[config.mk]
export PLATFORM = asap7
export DESIGN_NAME = uart_bram_loader
export DESIGN_NICKNAME = d
export VERILOG_FILES = /design/src/rtl/uart_bram_loader.sv
export SDC_FILE = /design/constraint.sdc
export NUM_CORES = 1
export LEC_CHECK = 0
export ABC_AREA = 1
export BUFFER_PORTS_ARGS = -buffer_cell BUFx2_ASAP7_75t_R
export CORE_MARGIN = 3
export CORE_UTILIZATION = 49
export CORNER = TC
export DETAILED_ROUTE_END_ITERATION = 10
export PLACE_DENSITY = 0.7
export SLEW_MARGIN = 20
export SYNTH_ARGS = -nofsm -noshare
export SYNTH_HDL_FRONTEND = slang
export SYNTH_SLANG_ARGS = --single-unit
[constraint.sdc]
# times in ps, capacitances in fF
create_clock -name sys_clk -period 660 [get_ports sys_clk]
set_input_delay 66 -clock sys_clk [delete_from_list [all_inputs] [get_ports sys_clk]]
set_output_delay 66 -clock sys_clk [all_outputs]
set_load 1 [all_outputs]
[src/rtl/uart_bram_loader.sv]
// UART receiver (8 data bits, optional parity, 1 stop) feeding a sequential BRAM port-A writer.
// A rising edge on load_enable arms a fill of addresses 0..DEPTH-1; load_done flags completion.
module uart_bram_loader #(
  parameter int CLK_FREQ   = 50000000,
  parameter int BAUD       = 9600,
  parameter int DATA_WIDTH = 8,
  parameter int DEPTH      = 2048,
  parameter int ADDR_WIDTH = 11,
  parameter int PARITY_EN  = 1,
  parameter int PARITY_ODD = 0
) (
  input  logic                  sys_clk,
  input  logic                  rst,
  input  logic                  uart_rxd,
  input  logic                  load_enable,
  output logic                  bram_we,
  output logic [ADDR_WIDTH-1:0] bram_addr,
  output logic [DATA_WIDTH-1:0] bram_din,
  output logic                  load_done,
  output logic                  parity_err,
  output logic                  frame_err,
  output logic [ADDR_WIDTH:0]   byte_cnt,
  output logic [7:0]            led
);

  localparam int CLKS_PER_BIT = CLK_FREQ / BAUD;
  localparam int HALF_BIT     = CLKS_PER_BIT / 2;
  localparam int CNT_W        = (CLKS_PER_BIT > 2) ? $clog2(CLKS_PER_BIT) : 1;
  localparam int BIT_W        = (DATA_WIDTH > 2) ? $clog2(DATA_WIDTH) : 1;

  localparam logic [CNT_W-1:0]      CNT_ZERO  = {CNT_W{1'b0}};
  localparam logic [CNT_W-1:0]      CNT_ONE   = CNT_W'(1);
  localparam logic [CNT_W-1:0]      BIT_LAST  = CNT_W'(CLKS_PER_BIT - 1);
  localparam logic [CNT_W-1:0]      HALF_LAST = CNT_W'(HALF_BIT - 1);
  localparam logic [BIT_W-1:0]      BIT_ZERO  = {BIT_W{1'b0}};
  localparam logic [BIT_W-1:0]      BIT_ONE   = BIT_W'(1);
  localparam logic [BIT_W-1:0]      DATA_LAST = BIT_W'(DATA_WIDTH - 1);
  localparam logic [ADDR_WIDTH-1:0] ADDR_ZERO = {ADDR_WIDTH{1'b0}};
  localparam logic [ADDR_WIDTH-1:0] ADDR_ONE  = ADDR_WIDTH'(1);
  localparam logic [ADDR_WIDTH-1:0] ADDR_LAST = ADDR_WIDTH'(DEPTH - 1);
  localparam logic [ADDR_WIDTH:0]   BCNT_ZERO = {(ADDR_WIDTH+1){1'b0}};
  localparam logic [ADDR_WIDTH:0]   BCNT_ONE  = {{ADDR_WIDTH{1'b0}}, 1'b1};
  localparam logic [DATA_WIDTH-1:0] DATA_ZERO = {DATA_WIDTH{1'b0}};
  localparam logic [7:0]            LED_IDLE  = 8'b1100_0000;
  localparam logic [7:0]            LED_ARMED = 8'b0011_0000;
  localparam logic [7:0]            LED_DONE  = 8'b0000_0011;

  typedef enum logic [2:0] {R_IDLE, R_START, R_DATA, R_PARITY, R_STOP} rx_state_t;
  typedef enum logic [1:0] {W_IDLE, W_ARMED, W_DONE} w_state_t;

  // Expected parity bit for a data word (even by default, inverted for odd)
  function automatic logic parity_bit(input logic [DATA_WIDTH-1:0] data);
    parity_bit = (^data) ^ (PARITY_ODD != 0);
  endfunction

  logic rxd_meta_r, rxd_sync_r, rxd_prev_r;
  logic fall_s;

  rx_state_t              rx_state_r, rx_state_s;
  logic [CNT_W-1:0]       clk_cnt_r, clk_cnt_s;
  logic [BIT_W-1:0]       bit_cnt_r, bit_cnt_s;
  logic [DATA_WIDTH-1:0]  shift_r, shift_s;
  logic                   frame_pe_r, frame_pe_s;
  logic                   rx_valid_r, rx_valid_s;
  logic [DATA_WIDTH-1:0]  rx_byte_r, rx_byte_s;
  logic                   rx_pe_r, rx_pe_s;
  logic                   rx_fe_r, rx_fe_s;

  w_state_t               w_state_r, w_state_s;
  logic                   we_r, we_s;
  logic [ADDR_WIDTH-1:0]  addr_r, addr_s;
  logic [DATA_WIDTH-1:0]  din_r, din_s;
  logic                   done_r, done_s;
  logic                   perr_r, perr_s;
  logic                   ferr_r, ferr_s;
  logic [ADDR_WIDTH:0]    cnt_r, cnt_s;
  logic                   adv_r, adv_s;
  logic                   le_prev_r;
  logic [7:0]             led_r, led_s;
  logic                   arm_s;

  // Two-flop synchronizer plus one history flop for falling-edge start detection
  always_ff @(posedge sys_clk) begin
    if (rst) begin
      rxd_meta_r <= 1'b1;
      rxd_sync_r <= 1'b1;
      rxd_prev_r <= 1'b1;
    end else begin
      rxd_meta_r <= uart_rxd;
      rxd_sync_r <= rxd_meta_r;
      rxd_prev_r <= rxd_sync_r;
    end
  end

  // A held-low break produces no edge, so a new frame needs the line to rise first
  assign fall_s = rxd_prev_r & ~rxd_sync_r;

  // Receiver state register
  always_ff @(posedge sys_clk) begin
    if (rst) begin
      rx_state_r <= R_IDLE;
      clk_cnt_r  <= CNT_ZERO;
      bit_cnt_r  <= BIT_ZERO;
      shift_r    <= DATA_ZERO;
      frame_pe_r <= 1'b0;
      rx_valid_r <= 1'b0;
      rx_byte_r  <= DATA_ZERO;
      rx_pe_r    <= 1'b0;
      rx_fe_r    <= 1'b0;
    end else begin
      rx_state_r <= rx_state_s;
      clk_cnt_r  <= clk_cnt_s;
      bit_cnt_r  <= bit_cnt_s;
      shift_r    <= shift_s;
      frame_pe_r <= frame_pe_s;
      rx_valid_r <= rx_valid_s;
      rx_byte_r  <= rx_byte_s;
      rx_pe_r    <= rx_pe_s;
      rx_fe_r    <= rx_fe_s;
    end
  end

  // Receiver next-state: mid-bit sampling, result published one cycle after the stop sample
  always_comb begin
    rx_state_s = rx_state_r;
    clk_cnt_s  = clk_cnt_r;
    bit_cnt_s  = bit_cnt_r;
    shift_s    = shift_r;
    frame_pe_s = frame_pe_r;
    rx_valid_s = 1'b0;
    rx_byte_s  = rx_byte_r;
    rx_pe_s    = rx_pe_r;
    rx_fe_s    = rx_fe_r;
    case (rx_state_r)
      R_IDLE: begin
        clk_cnt_s = CNT_ZERO;
        if (fall_s) begin
          rx_state_s = R_START;
          bit_cnt_s  = BIT_ZERO;
          frame_pe_s = 1'b0;
        end else begin
          rx_state_s = R_IDLE;
        end
      end
      R_START: begin
        if (clk_cnt_r == HALF_LAST) begin
          clk_cnt_s = CNT_ZERO;
          if (rxd_sync_r) begin
            rx_state_s = R_IDLE;
          end else begin
            rx_state_s = R_DATA;
          end
        end else begin
          clk_cnt_s = clk_cnt_r + CNT_ONE;
        end
      end
      R_DATA: begin
        if (clk_cnt_r == BIT_LAST) begin
          clk_cnt_s = CNT_ZERO;
          shift_s   = {rxd_sync_r, shift_r[DATA_WIDTH-1:1]};
          if (bit_cnt_r == DATA_LAST) begin
            if (PARITY_EN != 0) begin
              rx_state_s = R_PARITY;
            end else begin
              rx_state_s = R_STOP;
            end
          end else begin
            bit_cnt_s = bit_cnt_r + BIT_ONE;
          end
        end else begin
          clk_cnt_s = clk_cnt_r + CNT_ONE;
        end
      end
      R_PARITY: begin
        if (clk_cnt_r == BIT_LAST) begin
          clk_cnt_s  = CNT_ZERO;
          frame_pe_s = (rxd_sync_r != parity_bit(shift_r));
          rx_state_s = R_STOP;
        end else begin
          clk_cnt_s = clk_cnt_r + CNT_ONE;
        end
      end
      R_STOP: begin
        if (clk_cnt_r == BIT_LAST) begin
          clk_cnt_s  = CNT_ZERO;
          rx_valid_s = 1'b1;
          rx_byte_s  = shift_r;
          rx_pe_s    = frame_pe_r;
          rx_fe_s    = ~rxd_sync_r;
          rx_state_s = R_IDLE;
        end else begin
          clk_cnt_s = clk_cnt_r + CNT_ONE;
        end
      end
      default: begin
        rx_state_s = R_IDLE;
        clk_cnt_s  = CNT_ZERO;
      end
    endcase
  end

  assign arm_s = load_enable & ~le_prev_r;

  // Writer state register and all registered outputs
  always_ff @(posedge sys_clk) begin
    if (rst) begin
      w_state_r <= W_IDLE;
      we_r      <= 1'b0;
      addr_r    <= ADDR_ZERO;
      din_r     <= DATA_ZERO;
      done_r    <= 1'b0;
      perr_r    <= 1'b0;
      ferr_r    <= 1'b0;
      cnt_r     <= BCNT_ZERO;
      adv_r     <= 1'b0;
      le_prev_r <= 1'b0;
      led_r     <= LED_IDLE;
    end else begin
      w_state_r <= w_state_s;
      we_r      <= we_s;
      addr_r    <= addr_s;
      din_r     <= din_s;
      done_r    <= done_s;
      perr_r    <= perr_s;
      ferr_r    <= ferr_s;
      cnt_r     <= cnt_s;
      adv_r     <= adv_s;
      le_prev_r <= load_enable;
      led_r     <= led_s;
    end
  end

  // Writer next-state: arm beats everything, address advances the cycle after each strobe
  always_comb begin
    w_state_s = w_state_r;
    we_s      = 1'b0;
    addr_s    = addr_r;
    din_s     = din_r;
    done_s    = done_r;
    perr_s    = perr_r;
    ferr_s    = ferr_r;
    cnt_s     = cnt_r;
    adv_s     = 1'b0;
    if (arm_s) begin
      w_state_s = W_ARMED;
      addr_s    = ADDR_ZERO;
      cnt_s     = BCNT_ZERO;
      done_s    = 1'b0;
      perr_s    = 1'b0;
      ferr_s    = 1'b0;
    end else begin
      case (w_state_r)
        W_ARMED: begin
          if (!load_enable) begin
            w_state_s = W_IDLE;
          end else begin
            if (adv_r) begin
              cnt_s = cnt_r + BCNT_ONE;
              if (addr_r == ADDR_LAST) begin
                w_state_s = W_DONE;
                done_s    = 1'b1;
              end else begin
                addr_s = addr_r + ADDR_ONE;
              end
            end else begin
              cnt_s = cnt_r;
            end
            if (rx_valid_r) begin
              if (rx_pe_r || rx_fe_r) begin
                perr_s = perr_r | rx_pe_r;
                ferr_s = ferr_r | rx_fe_r;
              end else begin
                we_s  = 1'b1;
                din_s = rx_byte_r;
                adv_s = 1'b1;
              end
            end else begin
              we_s = 1'b0;
            end
          end
        end
        W_IDLE:  w_state_s = W_IDLE;
        W_DONE:  w_state_s = W_DONE;
        default: w_state_s = W_IDLE;
      endcase
    end
  end

  // LED pattern follows the writer state it is about to enter
  always_comb begin
    case (w_state_s)
      W_IDLE:  led_s = LED_IDLE;
      W_ARMED: led_s = LED_ARMED;
      W_DONE:  led_s = LED_DONE;
      default: led_s = LED_IDLE;
    endcase
  end

  assign bram_we    = we_r;
  assign bram_addr  = addr_r;
  assign bram_din   = din_r;
  assign load_done  = done_r;
  assign parity_err = perr_r;
  assign frame_err  = ferr_r;
  assign byte_cnt   = cnt_r;
  assign led        = led_r;

endmodule
==> flow_metrics.env, run 1 <==
export IMPL_worstHoldPathCells=2
export IMPL_grt_total_usage_pct=4.19
export IMPL_drt_iter0_markers=79
export IMPL_period_share_pct=52.5
export IMPL_synth_fa_ha_area_share_pct=0
export IMPL_fin_setup_tns_ps=0
export IMPL_grt_pass1_vias=3477
export IMPL_synth_seq_cells=83
export IMPL_numCtsBuffers=9
export IMPL_gp_congestion=0.516
export IMPL_place_ws_ps=247
export IMPL_synth_compound_area_share_pct=19.2
export IMPL_synthTopCellsByArea="DFFHQNx1 41%, AOI21x1 8.2%, INVx1 6.0%, NAND2x1 6.0%, XOR2x2 4.3%"
export IMPL_post_route_drc_count=0
export IMPL_clock_path_buffers=2
export IMPL_start_kind="input port"
export IMPL_io_buffers=44
export IMPL_ir_drop_v=0.00239
export IMPL_ios=47
export IMPL_fmax_mhz=2890
export IMPL_yosys_top_cells_count="83 x DFFHQNx1, 82 x INVx1, 42 x AOI21x1"
export IMPL_clockRootBuffer="BUFx4"
export IMPL_synth_most_common_cell="DFFHQNx1"
export IMPL_cts_setup_buffers=0
export IMPL_dp_cells=574
export IMPL_syn_area_um2=59.7
export IMPL_hold_viol=0
export IMPL_die_h_um=17.0
export IMPL_end_kind="register"
export IMPL_nNetsFinal=511
export IMPL_dieWidth_um=17.0
export IMPL_cts_tree="done"
export IMPL_yosys_warnings=1
export IMPL_rsz0062_at_grt="no"
export IMPL_synth_xor_area_share_pct=4.84
export IMPL_min_path_type="input port to register"
export IMPL_viasPerCell=6.14
export IMPL_final_layout_size_suffix_gt1_share_pct=30.5
export IMPL_place_hpwl_um=738
export IMPL_synthSimpleGateAreaFrac_pct=26.2
export IMPL_timing_slew_headroom_pct=53.0
export IMPL_power_leakage_nw=62.0
export IMPL_rr_worst_depth=7
export IMPL_finalWirelength_um=960
export IMPL_start_util_pct=51.7
export IMPL_cp_required_ps=719
export IMPL_core_um2=115
export IMPL_synthCells=470
export IMPL_clock_sinks=83
export IMPL_antenna_cells=0
export IMPL_syn_area_per_cell_um2=0.127
export IMPL_fillCellCount=641
export IMPL_synth_comb_area_leader="simple AND/OR/NAND/NOR gates"
export IMPL_ys_types=31
export IMPL_crit_slowest_cell="INVx1"
export IMPL_synth_yosys_seq_area_share_pct=40.5
export IMPL_htreeDepth=3
export IMPL_gr_total_overflow=0
export IMPL_fin_skew_ps=3.98
export IMPL_async_reset_ff_share_pct=0
export IMPL_reg2reg_slack_ps=345
export IMPL_ant_nets=0
export IMPL_worst_pin_slew_ps=151
export IMPL_clk_latency_ps=65
export IMPL_powerDensity_nw_per_um2=4670
export IMPL_drt_pass1_iterations=3
export IMPL_synth_top_area_share_pct=40.5
export IMPL_outcome="finished, final reports clean"
export IMPL_setup_violations=0
export IMPL_rows=39
export IMPL_maxSlewViolCount=0
export IMPL_total_power_uw=309
export IMPL_ctsResizeCount=0
export IMPL_crit_chain="BUFx2 > INVx1 > AND2x2 > INVx2 > NOR2x1 > AO32x1"
export IMPL_synthFlopType="DFFHQNx1"
export IMPL_crit_type="input port to register"
export IMPL_grt_max_degree=25
export IMPL_grt_pass1_wl_um=1590
export IMPL_maxCapViolations=0
export IMPL_cpPeakStageDelay_ps=88
export IMPL_routedWlPerCell_um=1.63
export IMPL_path_max_fanout=24
export IMPL_die_area_um2=290
export IMPL_holdWs_ps=20.6
export IMPL_area_growth_pct=10.9
export IMPL_min_period_ps=346
export IMPL_instances_no_fill=590
export IMPL_cp_arrival_ps=406
export IMPL_vias=3622
export IMPL_yosysTopAreaCell="DFFHQNx1"
export IMPL_setup_ws_ps=314
export IMPL_clk_pin_slew_ps=26
export IMPL_cts_hold_buffers=0
## per-layer routing
metal | wire [µm] | GRT usage, %
M6 | 0 | 0
M3 | 440 | 7.99
M4 | 59 | 1.29
M5 | 27 | 1.45
M7 | 0 | 0
M2 | 433 | 9.63
## layout by cell type (no fill, tap or decap)
| cell type | synthesis | final |
|---|---|---|
| TIELOx1 | 1 | 2 |
| NAND2x2 | 3 | 3 |
| XOR2x2 | 16 | 16 |
| AND2x2 | 27 | 27 |
| NOR2x2 | 4 | 4 |
| AND4x1 | 2 | 2 |
| INVx3 | 0 | 1 |
| AOI21x1 | 42 | 42 |
| AND3x4 | 6 | 6 |
| XNOR2x2 | 2 | 2 |
| BUFx4f | 0 | 1 |
| INVx6 | 0 | 1 |
| AND3x1 | 24 | 24 |
| BUFx2 | 16 | 44 |
| AO32x1 | 2 | 2 |
| BUFx24 | 0 | 2 |
| BUFx4 | 0 | 9 |
| DFFHQNx1 | 83 | 83 |
| OR3x1 | 6 | 6 |
| NAND3x1 | 5 | 5 |
| AND4x2 | 1 | 1 |
| NAND2x1 | 41 | 41 |
| AO21x1 | 21 | 21 |
| OR4x1 | 5 | 5 |
| INVx2 | 5 | 5 |
| OAI21x1 | 6 | 6 |
| AOI211x1 | 3 | 3 |
| NOR3x1 | 4 | 4 |
| INVx1 | 82 | 82 |
| BUFx10 | 0 | 2 |
| OA21x2 | 23 | 23 |
| OA211x2 | 8 | 8 |
| OR5x1 | 1 | 1 |
| OR2x2 | 1 | 1 |
| NOR2x1 | 27 | 27 |
## final timing paths
| kind | endpoint | startpoint |
|---|---|---|
| worst min register to register | rxd_sync_r | rxd_meta_r |
| worst min-delay path | rxd_meta_r | uart_rxd |
| worst max-delay path | parity_err | rst |
| worst max register to register | bram_addr[0] | bram_addr[1] |
## worst max-delay path: cells and delay by family
family / cells / cell delay, ps
compound gates: 1 / 36
buf+inv: 3 / 195
simple gates: 2 / 97
## sequential cells by signal, indices dropped and copies added (netlist names), 8 cells and up
name and cells:
byte_cnt 12, bram_din 8, clk_cnt_r 13, shift_r 8, bram_addr 11, rx_byte_r 8
## stage by stage
step	utilization, %	area [µm²]
5_1_grt	57.3	66.2
3_5_place_dp	55.2	63.7
4_1_cts	57.3	66.2
2_1_floorplan	-	59.7
6_report	57.3	66.2
3_3_place_gp	55.2	63.7
## layout make-up
| type | instances | area (µm²) | share of cell area (%) |
|---|---|---|---|
| clock inverter | 2 | 0.190 | 0.286 |
| clock buffer | 14 | 2.32 | 3.50 |
| inverter | 87 | 3.88 | 5.86 |
| timing repair buffer | 44 | 3.21 | 4.85 |
| tie | 2 | 0.0875 | 0.132 |
| tap | 78 | 2.27 | 3.44 |
| sequential | 83 | 24.2 | 36.6 |
| multi-input combinational | 280 | 30.0 | 45.4 |
## power breakdown
part / internal (mW) / total (mW) / switching (mW)
Combinational: 0.00998 / 0.0302 / 0.0201
Clock: 0.0717 / 0.126 / 0.0538
Sequential: 0.151 / 0.153 / 0.00231
Total: 0.233 / 0.309 / 0.0763
## cell families (layout without fill, tap and decap cells)
| kind of cell | count (synthesis) | count (layout) |
|---|---|---|
| AND/OR/NAND/NOR | 157 | 157 |
| buffers and inverters | 106 | 147 |
| flip-flops | 83 | 83 |
| XOR/XNOR | 18 | 18 |
| AO/OA/AOI/OAI | 105 | 105 |
| other | 1 | 2 |
Power figures use the tool's default switching activity.
==> inputs of run 2 (changes only) <==
- clock period: 660 -> 358 ps (I/O delays scaled with it)
==> run 2 against run 1 <==
Combinational power up 87%; routed wire length up 0.42%; clock skew up 0.61 ps.
==> flow_metrics.env, run 2 (same netlist as run 1, synthesis figures left out) <==
export IMPL_numCtsBuffers=9
export IMPL_clk_latency_ps=66
export IMPL_vias=3604
export IMPL_outcome="finished, final reports clean"
export IMPL_worst_pin_slew_ps=146
export IMPL_nNetsFinal=516
export IMPL_drt_iter0_markers=60
export IMPL_grt_pass1_wl_um=1580
export IMPL_critPathBufInv=0
export IMPL_routedWlPerCell_um=1.62
export IMPL_ant_nets=0
export IMPL_min_period_ps=310
export IMPL_cp_arrival_ps=362
export IMPL_reg2reg_slack_ps=48
export IMPL_cpPeakStageDelay_ps=71
export IMPL_htreeDepth=3
export IMPL_grt_max_degree=22
export IMPL_rr_worst_depth=7
export IMPL_core_um2=115
export IMPL_clk_pin_slew_ps=26
export IMPL_cts_tree="done"
export IMPL_clock_path_buffers=2
export IMPL_hold_viol=0
export IMPL_start_kind="register"
export IMPL_final_common_cell="DFFHQNx1"
export IMPL_cp_common_cell="NOR2x2"
export IMPL_fmax_mhz=3220
export IMPL_cp_required_ps=410
export IMPL_finalWirelength_um=964
export IMPL_crit_family="simple AND/OR/NAND/NOR gates"
export IMPL_dieWidth_um=17.0
export IMPL_gr_total_overflow=0
export IMPL_final_layout_size_suffix_gt1_share_pct=31.0
export IMPL_timing_slew_headroom_pct=54.3
export IMPL_fillCellCount=626
export IMPL_area_growth_pct=10.8
export IMPL_worstHoldPathCells=3
export IMPL_io_buffers=44
export IMPL_fin_skew_ps=4.59
export IMPL_end_kind="register"
export IMPL_die_h_um=17.0
export IMPL_crit_reg2reg_launch="bram_addr[1]"
export IMPL_post_route_drc_count=0
export IMPL_die_area_um2=290
export IMPL_rows=39
export IMPL_rsz0062_at_grt="no"
export IMPL_reg2reg_to="bram_addr[0]"
export IMPL_antenna_cells=0
export IMPL_clockRootBuffer="BUFx4"
export IMPL_fin_setup_tns_ps=0
export IMPL_min_to="rx_state_r[0]"
export IMPL_crit_chain="NOR2x2 > NAND2x2 > NOR2x2 > AND4x2 > AOI21x1 > NAND2x1 > AND3x1"
export IMPL_period_share_pct=86.7
export IMPL_crit_type="register to register"
export IMPL_drt_pass1_iterations=4
export IMPL_cts_setup_buffers=0
export IMPL_path_max_fanout=16
export IMPL_hp_start="rst"
export IMPL_cts_hold_buffers=3
export IMPL_crit_slowest_cell="DFFHQNx1"
export IMPL_gp_congestion=0.514
export IMPL_ir_drop_v=0.00371
export IMPL_start_util_pct=51.7
export IMPL_min_path_type="input port to register"
export IMPL_instances_no_fill=594
export IMPL_final_cell_mix="83 x DFFHQNx1, 82 x INVx1, 47 x BUFx2"
export IMPL_dp_cells=576
export IMPL_clock_sinks=83
export IMPL_grt_total_usage_pct=4.14
export IMPL_power_leakage_nw=61.3
export IMPL_holdWs_ps=7.12
export IMPL_grt_pass1_vias=3345
export IMPL_ctsResizeCount=0
export IMPL_largest_reg_flops=13
export IMPL_setup_violations=0
export IMPL_viasPerCell=6.07
export IMPL_top_register="clk_cnt_r"
export IMPL_powerDensity_nw_per_um2=7930
export IMPL_maxCapViolations=0
export IMPL_maxSlewViolCount=0
export IMPL_ios=47
export IMPL_place_hpwl_um=751
-- run 2: through the flow --
step	power, mW	area [µm²]	util [%]	setup slack, ps
final	0.524	66.1	57.3	47.5
after global routing	0.540	66.1	57.3	33.3
after CTS	0.527	66.1	57.3	46.5
after detailed placement	0.351	63.8	55.3	46.3
after global placement	0.350	63.8	55.3	53.5
after floorplan	0.346	59.7	-	81.1
-- run 2: routing by layer --
metal  GRT usage [%]  part of all wire (%)  vias to the layer above  routed length [µm]
M7                 0                     0                        -                   0
M4              1.26                   6.1                       36                  59
M2              10.1                    45                     1883                 438
M3              7.58                    46                      114                 444
M1                 -                     -                     1571                   -
M6                 0                     0                        0                   0
M5              1.20                   2.3                        0                  22
-- run 2: worst register-to-register path, delay by kind of cell (launching register included) --
kind / cells / stage delay, ps
flip-flops: 1 / 71
AO/OA/AOI/OAI: 1 / 54
AND/OR/NAND/NOR: 6 / 173
-- run 2: where the power goes --
group	switching [mW]	internal, mW
clock	0.0989	0.0859
combinational	0.0374	0.0191
sequential	0.00420	0.278
-- run 2: cell type report --
type                       instances  area (µm²)  share of cell area, %
inverter                          87        3.88                   5.87
clock buffer                      12        1.53                   2.32
multi-input combinational        280        30.0                   45.4
clock inverter                     3       0.525                  0.794
timing repair buffer              49        3.60                   5.45
tap                               78        2.27                   3.44
tie                                2      0.0875                  0.132
sequential                        83        24.2                   36.6
-- run 2: worst max-delay path by stage --
stage                       from             to  slack (ps)  depth (start not counted)
floorplan           clk_cnt_r[0]  clk_cnt_r[10]          81                          8
global placement    bram_addr[1]   bram_addr[3]          54                          7
detailed placement  bram_addr[1]   bram_addr[5]          46                          7
CTS                 bram_addr[1]   bram_addr[0]          47                          7
global route        bram_addr[1]   bram_addr[0]          33                          7
finish              bram_addr[1]   bram_addr[0]          48                          7
==> inputs of run 3 (changes only) <==
- PLACE_DENSITY: 0.7 -> 0.73
- clock period: 358 -> 258 ps (I/O delays scaled with it)
==> run 3 against run 2 <==
Sequential share of layout area shrank 3.4 points; critical path type unchanged; cell count increased by 10%; core utilization is 5.9 points higher; clock power grew 65%.
==> flow_metrics.env, run 3 (same netlist as run 1, synthesis figures left out) <==
export IMPL_gp_congestion=0.522
export IMPL_power_leakage_nw=75.1
export IMPL_fillCellCount=599
export IMPL_fmax_mhz=3910
export IMPL_fin_skew_ps=4.32
export IMPL_io_buffers=44
export IMPL_maxCapViolations=0
export IMPL_cpPeakStageDelay_ps=64
export IMPL_final_layout_size_suffix_gt1_share_pct=40.2
export IMPL_final_common_cell="DFFHQNx1"
export IMPL_period_share_pct=99.0
export IMPL_setup_violations=0
export IMPL_nNetsFinal=576
export IMPL_final_cell_mix="83 x DFFHQNx1, 76 x INVx1, 55 x BUFx3"
export IMPL_path_depth=9
export IMPL_place_hpwl_um=820
export IMPL_crit_chain="INVx2 > OR3x1 > INVx1 > AOI21x1 > AOI21x1 > NOR2x2 > NOR2x2 > BUFx6f > AND3x4"
export IMPL_critPathBufInv=3
export IMPL_endpoint="clk_cnt_r[10]"
export IMPL_multi_input_area_um2=30.6
export IMPL_routedWlPerCell_um=1.57
export IMPL_cp_arrival_ps=309
export IMPL_fin_setup_tns_ps=0
export IMPL_rows=39
export IMPL_rsz0062_at_grt="yes"
export IMPL_post_route_util_pct=63.2
export IMPL_grt_total_usage_pct=4.41
export IMPL_outcome="finished, final reports clean"
export IMPL_viasPerCell=5.97
export IMPL_area_growth_pct=22.2
export IMPL_start_kind="register"
export IMPL_finalWirelength_um=1030
export IMPL_clockRootBuffer="BUFx4"
export IMPL_drt_iter0_markers=84
export IMPL_top_register="clk_cnt_r"
export IMPL_clock_sinks=83
export IMPL_crit_slowest_cell="DFFHQNx1"
export IMPL_antenna_cells=0
export IMPL_grt_pass1_wl_um=1680
export IMPL_ios=47
export IMPL_crit_family="simple AND/OR/NAND/NOR gates"
export IMPL_timing_slew_headroom_pct=76.7
export IMPL_worst_pin_slew_ps=74.6
export IMPL_gr_total_overflow=0
export IMPL_critPathLaunch="rx_state_r[0]"
export IMPL_clk_latency_ps=66
export IMPL_reg2reg_slack_ps=3
export IMPL_htreeDepth=3
export IMPL_cp_required_ps=311
export IMPL_total_power_uw=806
export IMPL_numCtsBuffers=9
export IMPL_end_kind="register"
export IMPL_maxSlewViolCount=0
export IMPL_post_route_drc_count=0
export IMPL_min_period_ps=255
export IMPL_start_util_pct=51.7
export IMPL_die_area_um2=290
export IMPL_grt_max_degree=19
export IMPL_powerDensity_nw_per_um2=11100
export IMPL_largest_reg_flops=13
export IMPL_ant_nets=0
export IMPL_dieWidth_um=17.0
export IMPL_clock_path_buffers=2
export IMPL_grt_pass1_vias=3714
export IMPL_regArea_um2=24.2
export IMPL_ir_drop_v=0.00478
export IMPL_clk_pin_slew_ps=29
export IMPL_hold_viol=0
export IMPL_crit_type="register to register"
export IMPL_crit_reg2reg_launch="rx_state_r[0]"
export IMPL_reg2reg_to="clk_cnt_r[10]"
export IMPL_core_um2=115
export IMPL_drt_pass1_iterations=4
export IMPL_path_max_fanout=8
export IMPL_vias=3908
export IMPL_rr_worst_depth=9
export IMPL_cts_tree="done"
export IMPL_die_h_um=17.0
export IMPL_min_path_type="input port to register"
[run 3: worst register-to-register path, delay by kind of cell, from the launching register on]
family / cells / stage delay, ps
AND/OR/NAND/NOR: 4 / 92
flip-flops: 1 / 64
buffers and inverters: 3 / 52
AO/OA/AOI/OAI: 2 / 37
[run 3: through the flow]
stage | area, µm² | instances | hold slack (ps) | worst slack (ps)
CTS | 72.0 | 646 | 5.70 | 0.527
detailed placement | 68.4 | 622 | 46.9 | -3.31
global route | 72.9 | 655 | 5.83 | -6.96
floorplan | 60.2 | 471 | 30.8 | -17.3
finish | 72.9 | 655 | 8.48 | 2.56
global placement | 68.4 | 622 | 46.6 | 0.902
[run 3: how the worst min path moves through the flow]
stage,from,to,cells after the start
2_1_floorplan,load_enable,le_prev_r,2
3_3_place_gp,rxd_meta_r,rxd_sync_r,1
3_5_place_dp,rxd_meta_r,rxd_sync_r,1
4_1_cts,rst,rx_pe_r,4
5_1_grt,rst,rx_pe_r,4
6_report,rst,rx_pe_r,4
[run 3: final cells by class]
type / count / area share (%)
multi-input cells: 280 / 42.0
tie cells: 2 / 0.120
clock inverters: 5 / 1.36
inverters: 87 / 5.44
repair buffers: 109 / 12.4
flip-flops and latches: 83 / 33.2
well taps: 78 / 3.12
clock buffers: 11 / 2.46
[run 3: metal layers]
metal	track usage (%)	vias to the layer above	wire, µm
M7	0	-	0
M6	0	0	0
M5	1.37	0	26
M4	1.41	37	70
M3	8.84	120	503
M2	9.75	2059	429
M1	-	1692	-
[run 3: timing repair]
item,in CTS,in global routing
pin swaps,1,13
hold endpoints to repair,8,0
gates cloned,0,1
hold buffers,6,0
endpoints found under the setup margin,11,18
gates resized for setup,3,7
setup buffers,2,8
[run 3: power by group]
group | internal [mW] | switching (mW) | leakage (nW) | total, mW
clock | 0.154 | 0.152 | 3.22 | 0.306
combinational | 0.0486 | 0.0613 | 53.8 | 0.110
sequential | 0.386 | 0.00394 | 18.2 | 0.390
